$ cat src/rtl/fetch_decode_queue.sv
// ---------------------------------------------------------------------------
// fetch_decode_queue
//
// Instruction buffer between the fetch and decode stages. Each fetched packet
// {pc, instruction, pred_taken, pred_target} is captured into a circular
// buffer and presented to decode in strict arrival order. The buffer lets
// fetch keep running while decode stalls. A controller flush discards every
// packet in flight.
//
// Ports
//   clk              system clock, all state updates on the rising edge
//   rst              synchronous reset, active-high (priority over flush)
//   flush            controller flush (mispredict / irregular PC)
//   in_valid         fetch presents a packet
//   in_ready         queue can accept a packet (registered state only)
//   in_pc            PC of the fetched instruction
//   in_instruction   fetched instruction word
//   in_pred_taken    branch predicted taken
//   in_pred_target   predicted branch target
//   out_valid        head packet available to decode
//   out_ready        decode consumes the head this cycle
//   out_pc           head PC (zero when out_valid is low)
//   out_instruction  head instruction (zero when out_valid is low)
//   out_pred_taken   head prediction (zero when out_valid is low)
//   out_pred_target  head predicted target (zero when out_valid is low)
//   count            number of occupied entries, 0..DEPTH
// ---------------------------------------------------------------------------
module fetch_decode_queue #(
  parameter int DEPTH      = 4,
  parameter int ADDR_WIDTH = 32,
  parameter int INSN_WIDTH = 32
) (
  input  logic                         clk,
  input  logic                         rst,
  input  logic                         flush,
  input  logic                         in_valid,
  output logic                         in_ready,
  input  logic [ADDR_WIDTH-1:0]        in_pc,
  input  logic [INSN_WIDTH-1:0]        in_instruction,
  input  logic                         in_pred_taken,
  input  logic [ADDR_WIDTH-1:0]        in_pred_target,
  output logic                         out_valid,
  input  logic                         out_ready,
  output logic [ADDR_WIDTH-1:0]        out_pc,
  output logic [INSN_WIDTH-1:0]        out_instruction,
  output logic                         out_pred_taken,
  output logic [ADDR_WIDTH-1:0]        out_pred_target,
  output logic [$clog2(DEPTH+1)-1:0]   count
);

  localparam int PTR_W = $clog2(DEPTH);
  localparam int CNT_W = $clog2(DEPTH+1);

  localparam logic [CNT_W-1:0] CNT_FULL = CNT_W'(DEPTH);
  localparam logic [PTR_W-1:0] PTR_ONE  = PTR_W'(1);
  localparam logic [CNT_W-1:0] CNT_ONE  = CNT_W'(1);

  // Payload storage. Contents are never cleared; occupancy is tracked by
  // count_q alone, so stale data is unreachable after flush or reset.
  logic [ADDR_WIDTH-1:0] pc_mem     [DEPTH];
  logic [INSN_WIDTH-1:0] insn_mem   [DEPTH];
  logic                  taken_mem  [DEPTH];
  logic [ADDR_WIDTH-1:0] target_mem [DEPTH];

  logic [PTR_W-1:0] wr_ptr;
  logic [PTR_W-1:0] rd_ptr;
  logic [CNT_W-1:0] count_q;

  logic push;
  logic pop;

  // Handshake flags come from registered state only; in particular in_ready
  // ignores out_ready, so a full queue never accepts a pass-through push.
  assign in_ready  = (count_q != CNT_FULL);
  assign out_valid = (count_q != '0);
  assign push      = in_valid  & in_ready;
  assign pop       = out_valid & out_ready;
  assign count     = count_q;

  // Pointers, occupancy and payload. Reset and flush share the same effect;
  // either one discards the push/pop of that cycle.
  always_ff @(posedge clk) begin
    if (rst || flush) begin
      wr_ptr  <= '0;
      rd_ptr  <= '0;
      count_q <= '0;
    end else begin
      if (push) begin
        pc_mem[wr_ptr]     <= in_pc;
        insn_mem[wr_ptr]   <= in_instruction;
        taken_mem[wr_ptr]  <= in_pred_taken;
        target_mem[wr_ptr] <= in_pred_target;
        wr_ptr             <= wr_ptr + PTR_ONE;
      end
      if (pop) begin
        rd_ptr <= rd_ptr + PTR_ONE;
      end
      case ({push, pop})
        2'b10:   count_q <= count_q + CNT_ONE;
        2'b01:   count_q <= count_q - CNT_ONE;
        default: count_q <= count_q;
      endcase
    end
  end

  // Head presentation: decode sees an all-zero NOP bubble when empty.
  always_comb begin
    out_pc          = '0;
    out_instruction = '0;
    out_pred_taken  = 1'b0;
    out_pred_target = '0;
    if (out_valid) begin
      out_pc          = pc_mem[rd_ptr];
      out_instruction = insn_mem[rd_ptr];
      out_pred_taken  = taken_mem[rd_ptr];
      out_pred_target = target_mem[rd_ptr];
    end
  end

endmodule

$ cat config.mk
export PLATFORM = asap7
export DESIGN_NAME = fetch_decode_queue
export DESIGN_NICKNAME = d
export VERILOG_FILES = /design/src/rtl/fetch_decode_queue.sv
export SDC_FILE = /design/constraint.sdc
export NUM_CORES = 1
export LEC_CHECK = 0
export BUFFER_PORTS_ARGS = -buffer_cell BUFx2_ASAP7_75t_R
export CORE_ASPECT_RATIO = 0.9
export CORE_MARGIN = 1
export CORE_UTILIZATION = 55
export CORNER = TC
export DETAILED_ROUTE_END_ITERATION = 10
export PLACE_DENSITY = 0.76
export SYNTH_ARGS = -nofsm -noshare
export SYNTH_HDL_FRONTEND = slang
export SYNTH_SLANG_ARGS = --single-unit
$ cat constraint.sdc
# times in ps, capacitances in fF
create_clock -name clk -period 685 [get_ports clk]
set_clock_uncertainty 10 [all_clocks]
set_input_delay 102.75 -clock clk [delete_from_list [all_inputs] [get_ports clk]]
set_output_delay 102.75 -clock clk [all_outputs]
set_load 5 [all_outputs]
==> results of run 1 <==
-- metal layers --
metal | wire length (um) | global-route usage [%] | vias to the layer above
M1 | - | - | 7898
M2 | 2360 | 28.84 | 11270
M3 | 3051 | 24.89 | 1399
M4 | 689 | 2.653 | 184
M5 | 192 | 2.341 | 0
M6 | 0 | 0 | 0
M7 | 0 | 0 | -
-- per-stage QoR --
stage | hold WS, ps | cell area (um^2)
floorplan | 56.07 | 281.2
global placement | 57.09 | 286.7
detailed placement | 57.03 | 286.7
CTS | 9.648 | 296.3
global route | 6.644 | 296.3
finish | 13.37 | 296.3
-- cell families after synthesis --
group | Yosys count
flops | 397
buf+inv | 625
simple gates | 609
compound gates | 692
xor+xnor | 1
-- worst paths after layout --
path | cells after the start | start | to | slack [ps]
max | 4 | register | out_pc[6] | 65
min | 2 | flush | count[0] | 13
max reg2reg | 4 | wr_ptr[0] | pc_mem[1][29] | 257
min reg2reg | 2 | target_mem[3][9] | target_mem[3][9] | 57
-- placed cells by master, fill, tap and decap left out, drive strengths merged --
master  Yosys  final
AOI211      1      1
AND4        1      1
DFFHQN    397    397
AO31        2      2
OAI21       1      1
AOI21       1      1
NAND2     199    199
INV       397    401
OR3       200    200
NOR2        4      4
AND3        4      4
BUF       228    262
AOI22       1      1
AND5        1      1
NAND3       1      1
XNOR2       1      1
AND2        3      3
OA211     196    196
OA21      487    487
AO21        3      3
OR2         1      1
OR4       195    195
-- power by group through the flow --
stage | logic (W) | clock network (W) | registers (W)
2_1_floorplan | 0.000319 | 0 | 0.000947
3_3_place_gp | 0.000361 | 0 | 0.000955
3_5_place_dp | 0.000365 | 0 | 0.000956
4_1_cts | 0.000367 | 0.000531 | 0.000934
5_1_grt | 0.000386 | 0.000550 | 0.000937
6_report | 0.000368 | 0.000530 | 0.000932
-- Yosys cell counts (all sizes together) --
cell type	count	share of area [%]
AND2	3	0.093
AND3	4	0.12
AND4	1	0.036
AND5	1	0.10
AO21	3	0.093
AO31	2	0.17
AOI21	1	0.041
AOI211	1	0.062
AOI22	1	0.052
BUF	228	6.2
DFFHQN	397	41
INV	397	6.2
NAND2	199	6.2
NAND3	1	0.057
NOR2	4	0.12
OA21	487	18
OA211	196	8.1
OAI21	1	0.041
OR2	1	0.031
OR3	200	6.2
OR4	195	7.1
XNOR2	1	0.057
-- flip-flops by register name, indices dropped and copies added (netlist names), named ones only --
register and cells:
insn_mem 128, pc_mem 128, target_mem 128, taken_mem 4, count 3, rd_ptr 2
wr_ptr 2
-- critical path: cells and delay by family (launching register included) --
kind | cells | cell delay (ps)
flip-flops | 1 | 136
AO/OA/AOI/OAI | 2 | 101
buffers and inverters | 2 | 95
-- cell type report --
class                      instances  share of cell area, %
timing repair buffer             227                  6.195
clock buffer                      35                  3.134
tap                              158                  1.555
sequential                       397                  39.09
inverter                         397                  5.900
multi-input combinational       1302                  44.01
clock inverter                     4                 0.1083
==> impl_results.md, run 1 <==
- Num CTS Buffers: 22
- Die Ht: approximately 23 um
- Nets: between 2000 and 2500
- Largest net degree at the start of global routing: between 150 and 200
- Initial Util: between 50 and 60%
- Vias in the first global route: approximately 19000
- Post-synthesis adder-cell area fraction: 0%
- Remaining Overflow, GRT: 0
- Register area: between 100 and 150 um^2
- Antenna cells: 0
- Yosys Warn Count: 1
- Setup slack after layout: 64.88 ps
- Gate power share: between 20% and 30%
- Slowest cell on crit path: DFFHQNx3
- Worst-Margin Slew: a little over 300 ps
- DR DRC count: 0
- Compound-Gate Fraction of Synth Area: 26.26%
- Syn_area_per_cell: about 0.12 um^2
- Crit path kind: register to output port
- H-tree depth: 1
- Routed WL: about 6.3 mm
- Final period util: around 91%
- Max FO, Critical Path: 97
- Endpoint class of the critical path: output port
- Worst vdd ir: about 2.4 mV
- Die Span X: about 26 um
- Cells after synthesis: approximately 2300
- Num rows: between 70 and 80
- Syn Nets: about 2400
- Tmin final: around 620 ps
- PostCTS Resize Cnt: 0
- Fin util: between 50% and 60%
- CTS sink count: between 300 and 400
- Routed vias/inst: 8.234
- Net Sw Frac: 25.62%
- Critical path arrival: around 510 ps
- Register clock-pin slew on the reported worst setup and hold paths: 17 ps
- Sw Pwr: 0.0004687 W
- Placed cells: 2481
- Dpl hpwl: about 3.5 mm
- HP Class: input pin to register
- # Max-Cap Violations: 0
- Setup bufs post-CTS: 0
- Core area: a little over 500 um^2
- Detail Route Antenna Nets: 0
- First-pass GRT wire length: ~10 mm
- Clock group share of total power: 28.9%
- Distinct cell type count after synthesis: 26
- Seq pwr share: between 50% and 60%
- Hold Vio Cnt, Final: 0
- TritonCTS clock tree: done
- Cell internal pwr: 0.001361 W
- Fill cell count: between 2000 and 3000
- Status: finished clean
- Combinational family with the most area after synthesis: compound AO/OA/AOI/OAI gates
- Final Non-Filler Cells: about 2500
- P&R area growth vs syn: 5.372%
- Total power: about 0.0018 W
- IO buf count: about 200
- Fmax: 1613 MHz
- 1st-iter DRT viols: 550
- CP peak stage delay: ~140 ps
- CP Cell Sequence: BUFx24 > OA211x2 > OA21x2 > BUFx2
- Flops & latches, synth: ~400
- Syn Std Cell Area: about 280 um^2
- Slew margin rel.: approximately 4.2%
- # IOs: 204
- Final setup vio count: 0
- Unrepaired setup endpoints after global routing: no
- Xor/xnor share of the synthesized area: 0.05703%
- Gpl congestion: roughly 0.55
- WP data required: approximately 570 ps
- CTS hold repair buffers: 0
- PD cells: between 6000 and 7000 nW/um^2
- Slew Limit Fails: 0
- Later-pin clock latency in the skew report: 93 ps
- DIE AREA: 605.8 um^2
- Leak: roughly 280 nW
- Clock root cell: BUFx8
- Wirelength per Cell: roughly 2.5 um
- Total track usage: between 10 and 15%
- Seq/Total Area, Yosys: roughly two fifths
- Drt first pass iters: 4
- Vias after detailed routing: between 20000 and 25000
- Share of post-route cells with drive strength above 1: around two fifths
- Startpoint Class: register
- Longest Clk Path Bufs: 3
- Place WS: about 220 ps
- Setup total negative slack: 0 ps
- Simple-Gate Fraction of Synth Area: about a fifth
- Multi-input combinational cell area: roughly 130 um^2
No activity file was read; power rests on OpenSTA's default activity.
==> run 2, diff against run 1 <==
Settings changed: CORE_MARGIN 1 to 2.
==> run 2 against run 1 <==
Effect of this change: first-iteration DRC count grew 10%; non-clock buffer count up 2; critical endpoint is now out_pc[7]; register-to-register slack worse by 67 ps; flip-flop and latch count stayed put; hold slack improved by 2.4 ps; maximum frequency increased by 3.5%; clock power barely moved; setup slack gained 21 ps; sequential power barely moved; die area grew 17%.
==> impl_results.md, run 2 (synthesized netlist as in run 1, its figures left out) <==
- Status: finished clean
- Routed wl M3: just over 3 mm
- Fin util: between 50% and 60%
- Setup bufs post-CTS: 0
- Reg2reg path depth: 5
- IO buf count: between 200 and 250
- Setup slack after layout: between 80 and 90 ps
- Multi-input combinational cell area: 130.4 um^2
- Register area: approximately 120 um^2
- Clock root cell: BUFx8
- Detail Route Antenna Nets: 0
- Commonest cells after routing, fill and taps aside: 487 x OA21x2, 394 x DFFHQNx1, 393 x INVx1, 205 x BUFx2, 200 x OR3x1
- Register clock-pin slew on the reported worst setup and hold paths: 22 ps
- Largest registers: insn_mem x128, pc_mem x128, target_mem x128
- Place WS: around 220 ps
- # IOs: 204
- Antenna cells: 0
- Most common cell after layout, fill and taps aside: OA21x2
- # Max-Cap Violations: 0
- HP Class: input pin to register
- Dpl hpwl: between 3 and 4 mm
- DIE AREA: 708.4 um^2
- Reg-to-Reg Start: wr_ptr[0]
- Worst hold start: flush
- CP Cell Sequence: BUFx10 > OA211x2 > OA21x2 > BUFx2
- WP data required: between 500 and 600 ps
- M2 Use GR: roughly a quarter
- Final period util: between 80 and 90%
- Remaining Overflow, GRT: 0
- Drt first pass iters: 4
- Initial Util: 56.20%
- P&R area growth vs syn: 5.237%
- Cell internal pwr: 0.001363 W
- 1st-iter DRT viols: 607
- Final Non-Filler Cells: around 2500
- Worst Hold Depth: 2
- Nets: between 2000 and 2500
- Vias after detailed routing: between 20000 and 25000
- Slowest cell on crit path: DFFHQNx3
- Placed cells: between 2000 and 2500
- Slew margin rel.: 17.33%
- Net Sw Frac: around 26%
- Slew Limit Fails: 0
- Seq pwr share: between 50% and 60%
- CP top delay family: flip-flops
- Worst-Margin Slew: 264.5 ps
- Wirelength per Cell: ~2.6 um
- Gr busiest metal: M2
- Routed M4 length: ~810 um
- Final hold slack: between 15 and 20 ps
- DR DRC count: 0
- Routed WL: between 6 and 7 mm
- Crit path kind: register to output port
- TritonCTS clock tree: done
- Fill cell count: about 2600
- PostCTS Resize Cnt: 0
- M2 wire length: roughly 2.4 mm
- Routed vias/inst: 8.214
- M4 usage: 3.040%
- Endpoint class of the critical path: output port
- Max FO, Critical Path: 107
- Share of post-route cells with drive strength above 1: around 41%
- Num rows: 78
- Gate power share: between 20% and 30%
- Hold path endpoint: count[0]
- Largest net degree at the start of global routing: approximately 200
- Tmin final: 599.2 ps
- Sw Pwr: 0.0004670 W
- First-pass GRT wire length: roughly 9.9 mm
- Longest Clk Path Bufs: 3
- Total track usage: about a tenth
- H-tree depth: 1
- PD cells: just over 6000 nW/um^2
- Leak: about 280 nW
- Unrepaired setup endpoints after global routing: no
- Vias in the first global route: ~19000
- Worst vdd ir: ~2.2 mV
- Fmax: 1669 MHz
- Hold Vio Cnt, Final: 0
- CTS hold repair buffers: 0
- Worst r2r dst: pc_mem[0][0]
- Core area: 500.4 um^2
- Startpoint Class: register
- CP Buf/Inv Count: 2
- Final setup vio count: 0
- Setup total negative slack: 0 ps
- Die Span X: around 28 um
- M3 Use GR: between 20 and 25%
- Gpl congestion: about 0.54
- Later-pin clock latency in the skew report: between 90 and 100 ps
- Die Ht: about 25 um
- CP peak stage delay: approximately 140 ps
- CTS sink count: a little under 400
- Reg2reg setup slack: between 150 and 200 ps
- Clock group share of total power: 29.1%
- Num CTS Buffers: 22
- Critical path arrival: between 400 and 500 ps
-- run 2: final cells by class --
| type | count | share of cell area [%] |
|---|---|---|
| inverter | 397 | 5.907 |
| clock buffer | 36 | 3.193 |
| sequential | 397 | 39.14 |
| clock inverter | 3 | 0.08376 |
| multi-input combinational | 1302 | 44.07 |
| tap | 156 | 1.537 |
| timing repair buffer | 229 | 6.065 |
-- run 2: worst reg2reg max path, stage delays in order, from the launching register on --
cell,delay [ps]
DFFHQNx3,126
NAND2x1,42
AO31x2,101
BUFx6f,81
OR3x1,96
OA21x2,22
-- run 2: worst max-delay path by stage --
| stage | from | to | slack, ps | cells after the start |
|---|---|---|---|---|
| 2_1_floorplan | register | out_pc[10] | 342 | 5 |
| 3_3_place_gp | wr_ptr[0] | pc_mem[2][1] | 221 | 5 |
| 3_5_place_dp | wr_ptr[0] | insn_mem[2][10] | 221 | 5 |
| 4_1_cts | count[1] | out_instruction[30] | 126 | 4 |
| 5_1_grt | register | out_pc[9] | 87 | 4 |
| 6_report | register | out_pc[7] | 86 | 4 |
-- run 2: metal layers --
metal | part of all wire [%] | up-vias
M1 | - | 7902
M2 | 37 | 11170
M3 | 47 | 1446
M4 | 12 | 180
M5 | 3.5 | 3
M6 | 0.046 | 2
M7 | 0.015 | -
-- run 2: power groups by stage --
stage	clock network [W]	logic [W]	registers, W
3_3_place_gp	0	0.000359	0.000953
4_1_cts	0.000536	0.000366	0.000932
5_1_grt	0.000554	0.000385	0.000936
6_report	0.000533	0.000367	0.000930
2_1_floorplan	0	0.000319	0.000947
3_5_place_dp	0	0.000363	0.000955
-- run 2: metrics by stage --
| step | cell area, um^2 | power (W) |
|---|---|---|
| detailed placement | 286.2 | 0.001318 |
| CTS | 295.9 | 0.001834 |
| floorplan | 281.2 | 0.001266 |
| global route | 295.9 | 0.001874 |
| global placement | 286.2 | 0.001312 |
| finish | 295.9 | 0.001831 |
==> run 3, diff against run 2 <==
Settings changed: CORE_ASPECT_RATIO 0.9 to 1.75.
==> run 3 against run 2 <==
Effect of this change: the run now ends with slew limit unresolved; via count shrank 0.84%; utilization down 0.13 points; register-to-register slack lost 35 ps; clock-buffer cell count down 2; total power decreased by 1.0%; critical path type unchanged; largest power group unchanged.
==> impl_results.md, run 3 (synthesized netlist as in run 1, its figures left out) <==
- Crit path kind: register to output port
- Routed wl M3: 3.305 mm
- # Max-Cap Violations: 0
- Num rows: 110
- Vias after detailed routing: slightly above 20000
- Reg2reg path depth: 5
- Largest registers: insn_mem x128, pc_mem x128, target_mem x128
- Leak: around 280 nW
- Worst vdd ir: 2.627 mV
- Dpl hpwl: between 3 and 4 mm
- Final period util: 85.70%
- CP Cell Sequence: BUFx10 > OA211x2 > OA21x2 > BUFx2
- P&R area growth vs syn: 6.020%
- Most common cell after layout, fill and taps aside: OA21x2
- Violated checks: slew limit
- H-tree depth: 1
- Antenna cells: 0
- Commonest cells after routing, fill and taps aside: 487 x OA21x2, 394 x DFFHQNx1, 393 x INVx1, 205 x BUFx2, 200 x OR3x1
- CP top delay family: flip-flops
- Worst Hold Depth: 2
- Largest net degree at the start of global routing: ~200
- 1st-iter DRT viols: 479
- DR DRC count: 0
- Tmin final: around 590 ps
- Share of post-route cells with drive strength above 1: 40.81%
- Initial Util: around 56%
- Vias in the first global route: roughly 19000
- Unrepaired setup endpoints after global routing: no
- Gpl congestion: 0.5536
- CTS hold repair buffers: 0
- CP Buf/Inv Count: 2
- Register clock-pin slew on the reported worst setup and hold paths: about 19 ps
- Die Ht: between 30 and 40 um
- Crit path depth: 4
- M2 wire length: between 2 and 2.5 mm
- DIE AREA: 715.3 um^2
- Wirelength per Cell: 2.579 um
- Routed vias/inst: approximately 8.0
- Startpoint Class: register
- Later-pin clock latency in the skew report: about 90 ps
- IO buf count: 203
- Fmax: ~1700 MHz
- Longest Clk Path Bufs: 3
- Worst-Margin Slew: slightly above 500 ps
- Status: finished, violations left
- Final setup vio count: 0
- Setup bufs post-CTS: 0
- Routed WL: 6.659 mm
- Max FO, Critical Path: 75
- PostCTS Resize Cnt: 0
- CTS sink count: between 300 and 400
- Critical path arrival: about 470 ps
- Drt first pass iters: 4
- # IOs: slightly above 200
- TritonCTS clock tree: done
- WP data required: 572 ps
- Routed M4 length: approximately 680 um
- Detail Route Antenna Nets: 0
- Setup total negative slack: 0 ps
- PD cells: approximately 6000 nW/um^2
- HP Class: input pin to register
- First-pass GRT wire length: about 10 mm
- Num CTS Buffers: 21
- Endpoint class of the critical path: output port
- Nets: roughly 2500
- Slew margin rel.: -60.65%
- Remaining Overflow, GRT: 0
- Hold Vio Cnt, Final: 0
- Slew Limit Fails: between 150 and 200
- Total power: around 0.0018 W
- Die Span X: between 20 and 25 um
- Slowest cell on crit path: DFFHQNx3
- CP peak stage delay: ~150 ps
- Core area: 505.2 um^2
- Clock root cell: BUFx8
- Total track usage: a little over a tenth
==> run 3: cell count changes in the layout (fill, tap and decap cells not counted), sizes merged <==
cell	change
INV	-3
CKINVDC	+1
==> run 3: layer usage <==
| layer | part of all wire (%) | vias to the layer above | track usage [%] |
|---|---|---|---|
| M1 | - | 7901 | - |
| M3 | 50 | 1214 | 22.58 |
| M7 | 0 | - | 0 |
| M6 | 0 | 0 | 0 |
| M4 | 10 | 151 | 2.801 |
| M5 | 3.5 | 4 | 2.589 |
| M2 | 37 | 11260 | 23.33 |
==> run 3: worst register-to-register path, stage delays in order (launching register included) <==
cell	delay [ps]
DFFHQNx1	86
INVx3	24
AO31x2	67
BUFx10	60
OR2x2	242
AND3x1	28
==> run 3: worst paths after layout <==
path	from	end	slack [ps]
worst max-delay path	register	out_pc[11]	98
worst min-delay path	flush	count[0]	16
worst max register to register	count[2]	wr_ptr[0]	154
worst min register to register	insn_mem[2][13]	insn_mem[2][13]	57
==> run 3: report_power, final <==
group	leakage, nW	switching (W)	internal [W]	total [W]
clock	13.9	0.000239	0.000271	0.000510
combinational	178	0.000160	0.000211	0.000371
sequential	89.7	0.0000666	0.000864	0.000930
total	281	0.000466	0.00135	0.00181
==> run 3: cell type report <==
type	count	area (um^2)
Fill cell	2678	207.1
Multi-Input combinational cell	1302	130.4
Sequential cell	397	115.8
Timing Repair Buffer	231	18.76
Inverter	397	17.48
Clock buffer	34	8.806
Tap cell	220	6.415
Clock inverter	1	0.4082
==> run 3: through the flow <==
stage | util, % | cell area (um^2) | hold slack, ps | worst slack, ps | instances
floorplan | - | 281.2 | 56.07 | 342.0 | 2324
global placement | 57.10 | 288.5 | 57.16 | 222.0 | 2546
detailed placement | 57.10 | 288.5 | 57.10 | 216.8 | 2546
CTS | 58.93 | 297.7 | 11.72 | 116.7 | 2581
global route | 59.01 | 298.1 | 13.07 | 93.88 | 2582
finish | 59.01 | 298.1 | 15.96 | 97.95 | 2582
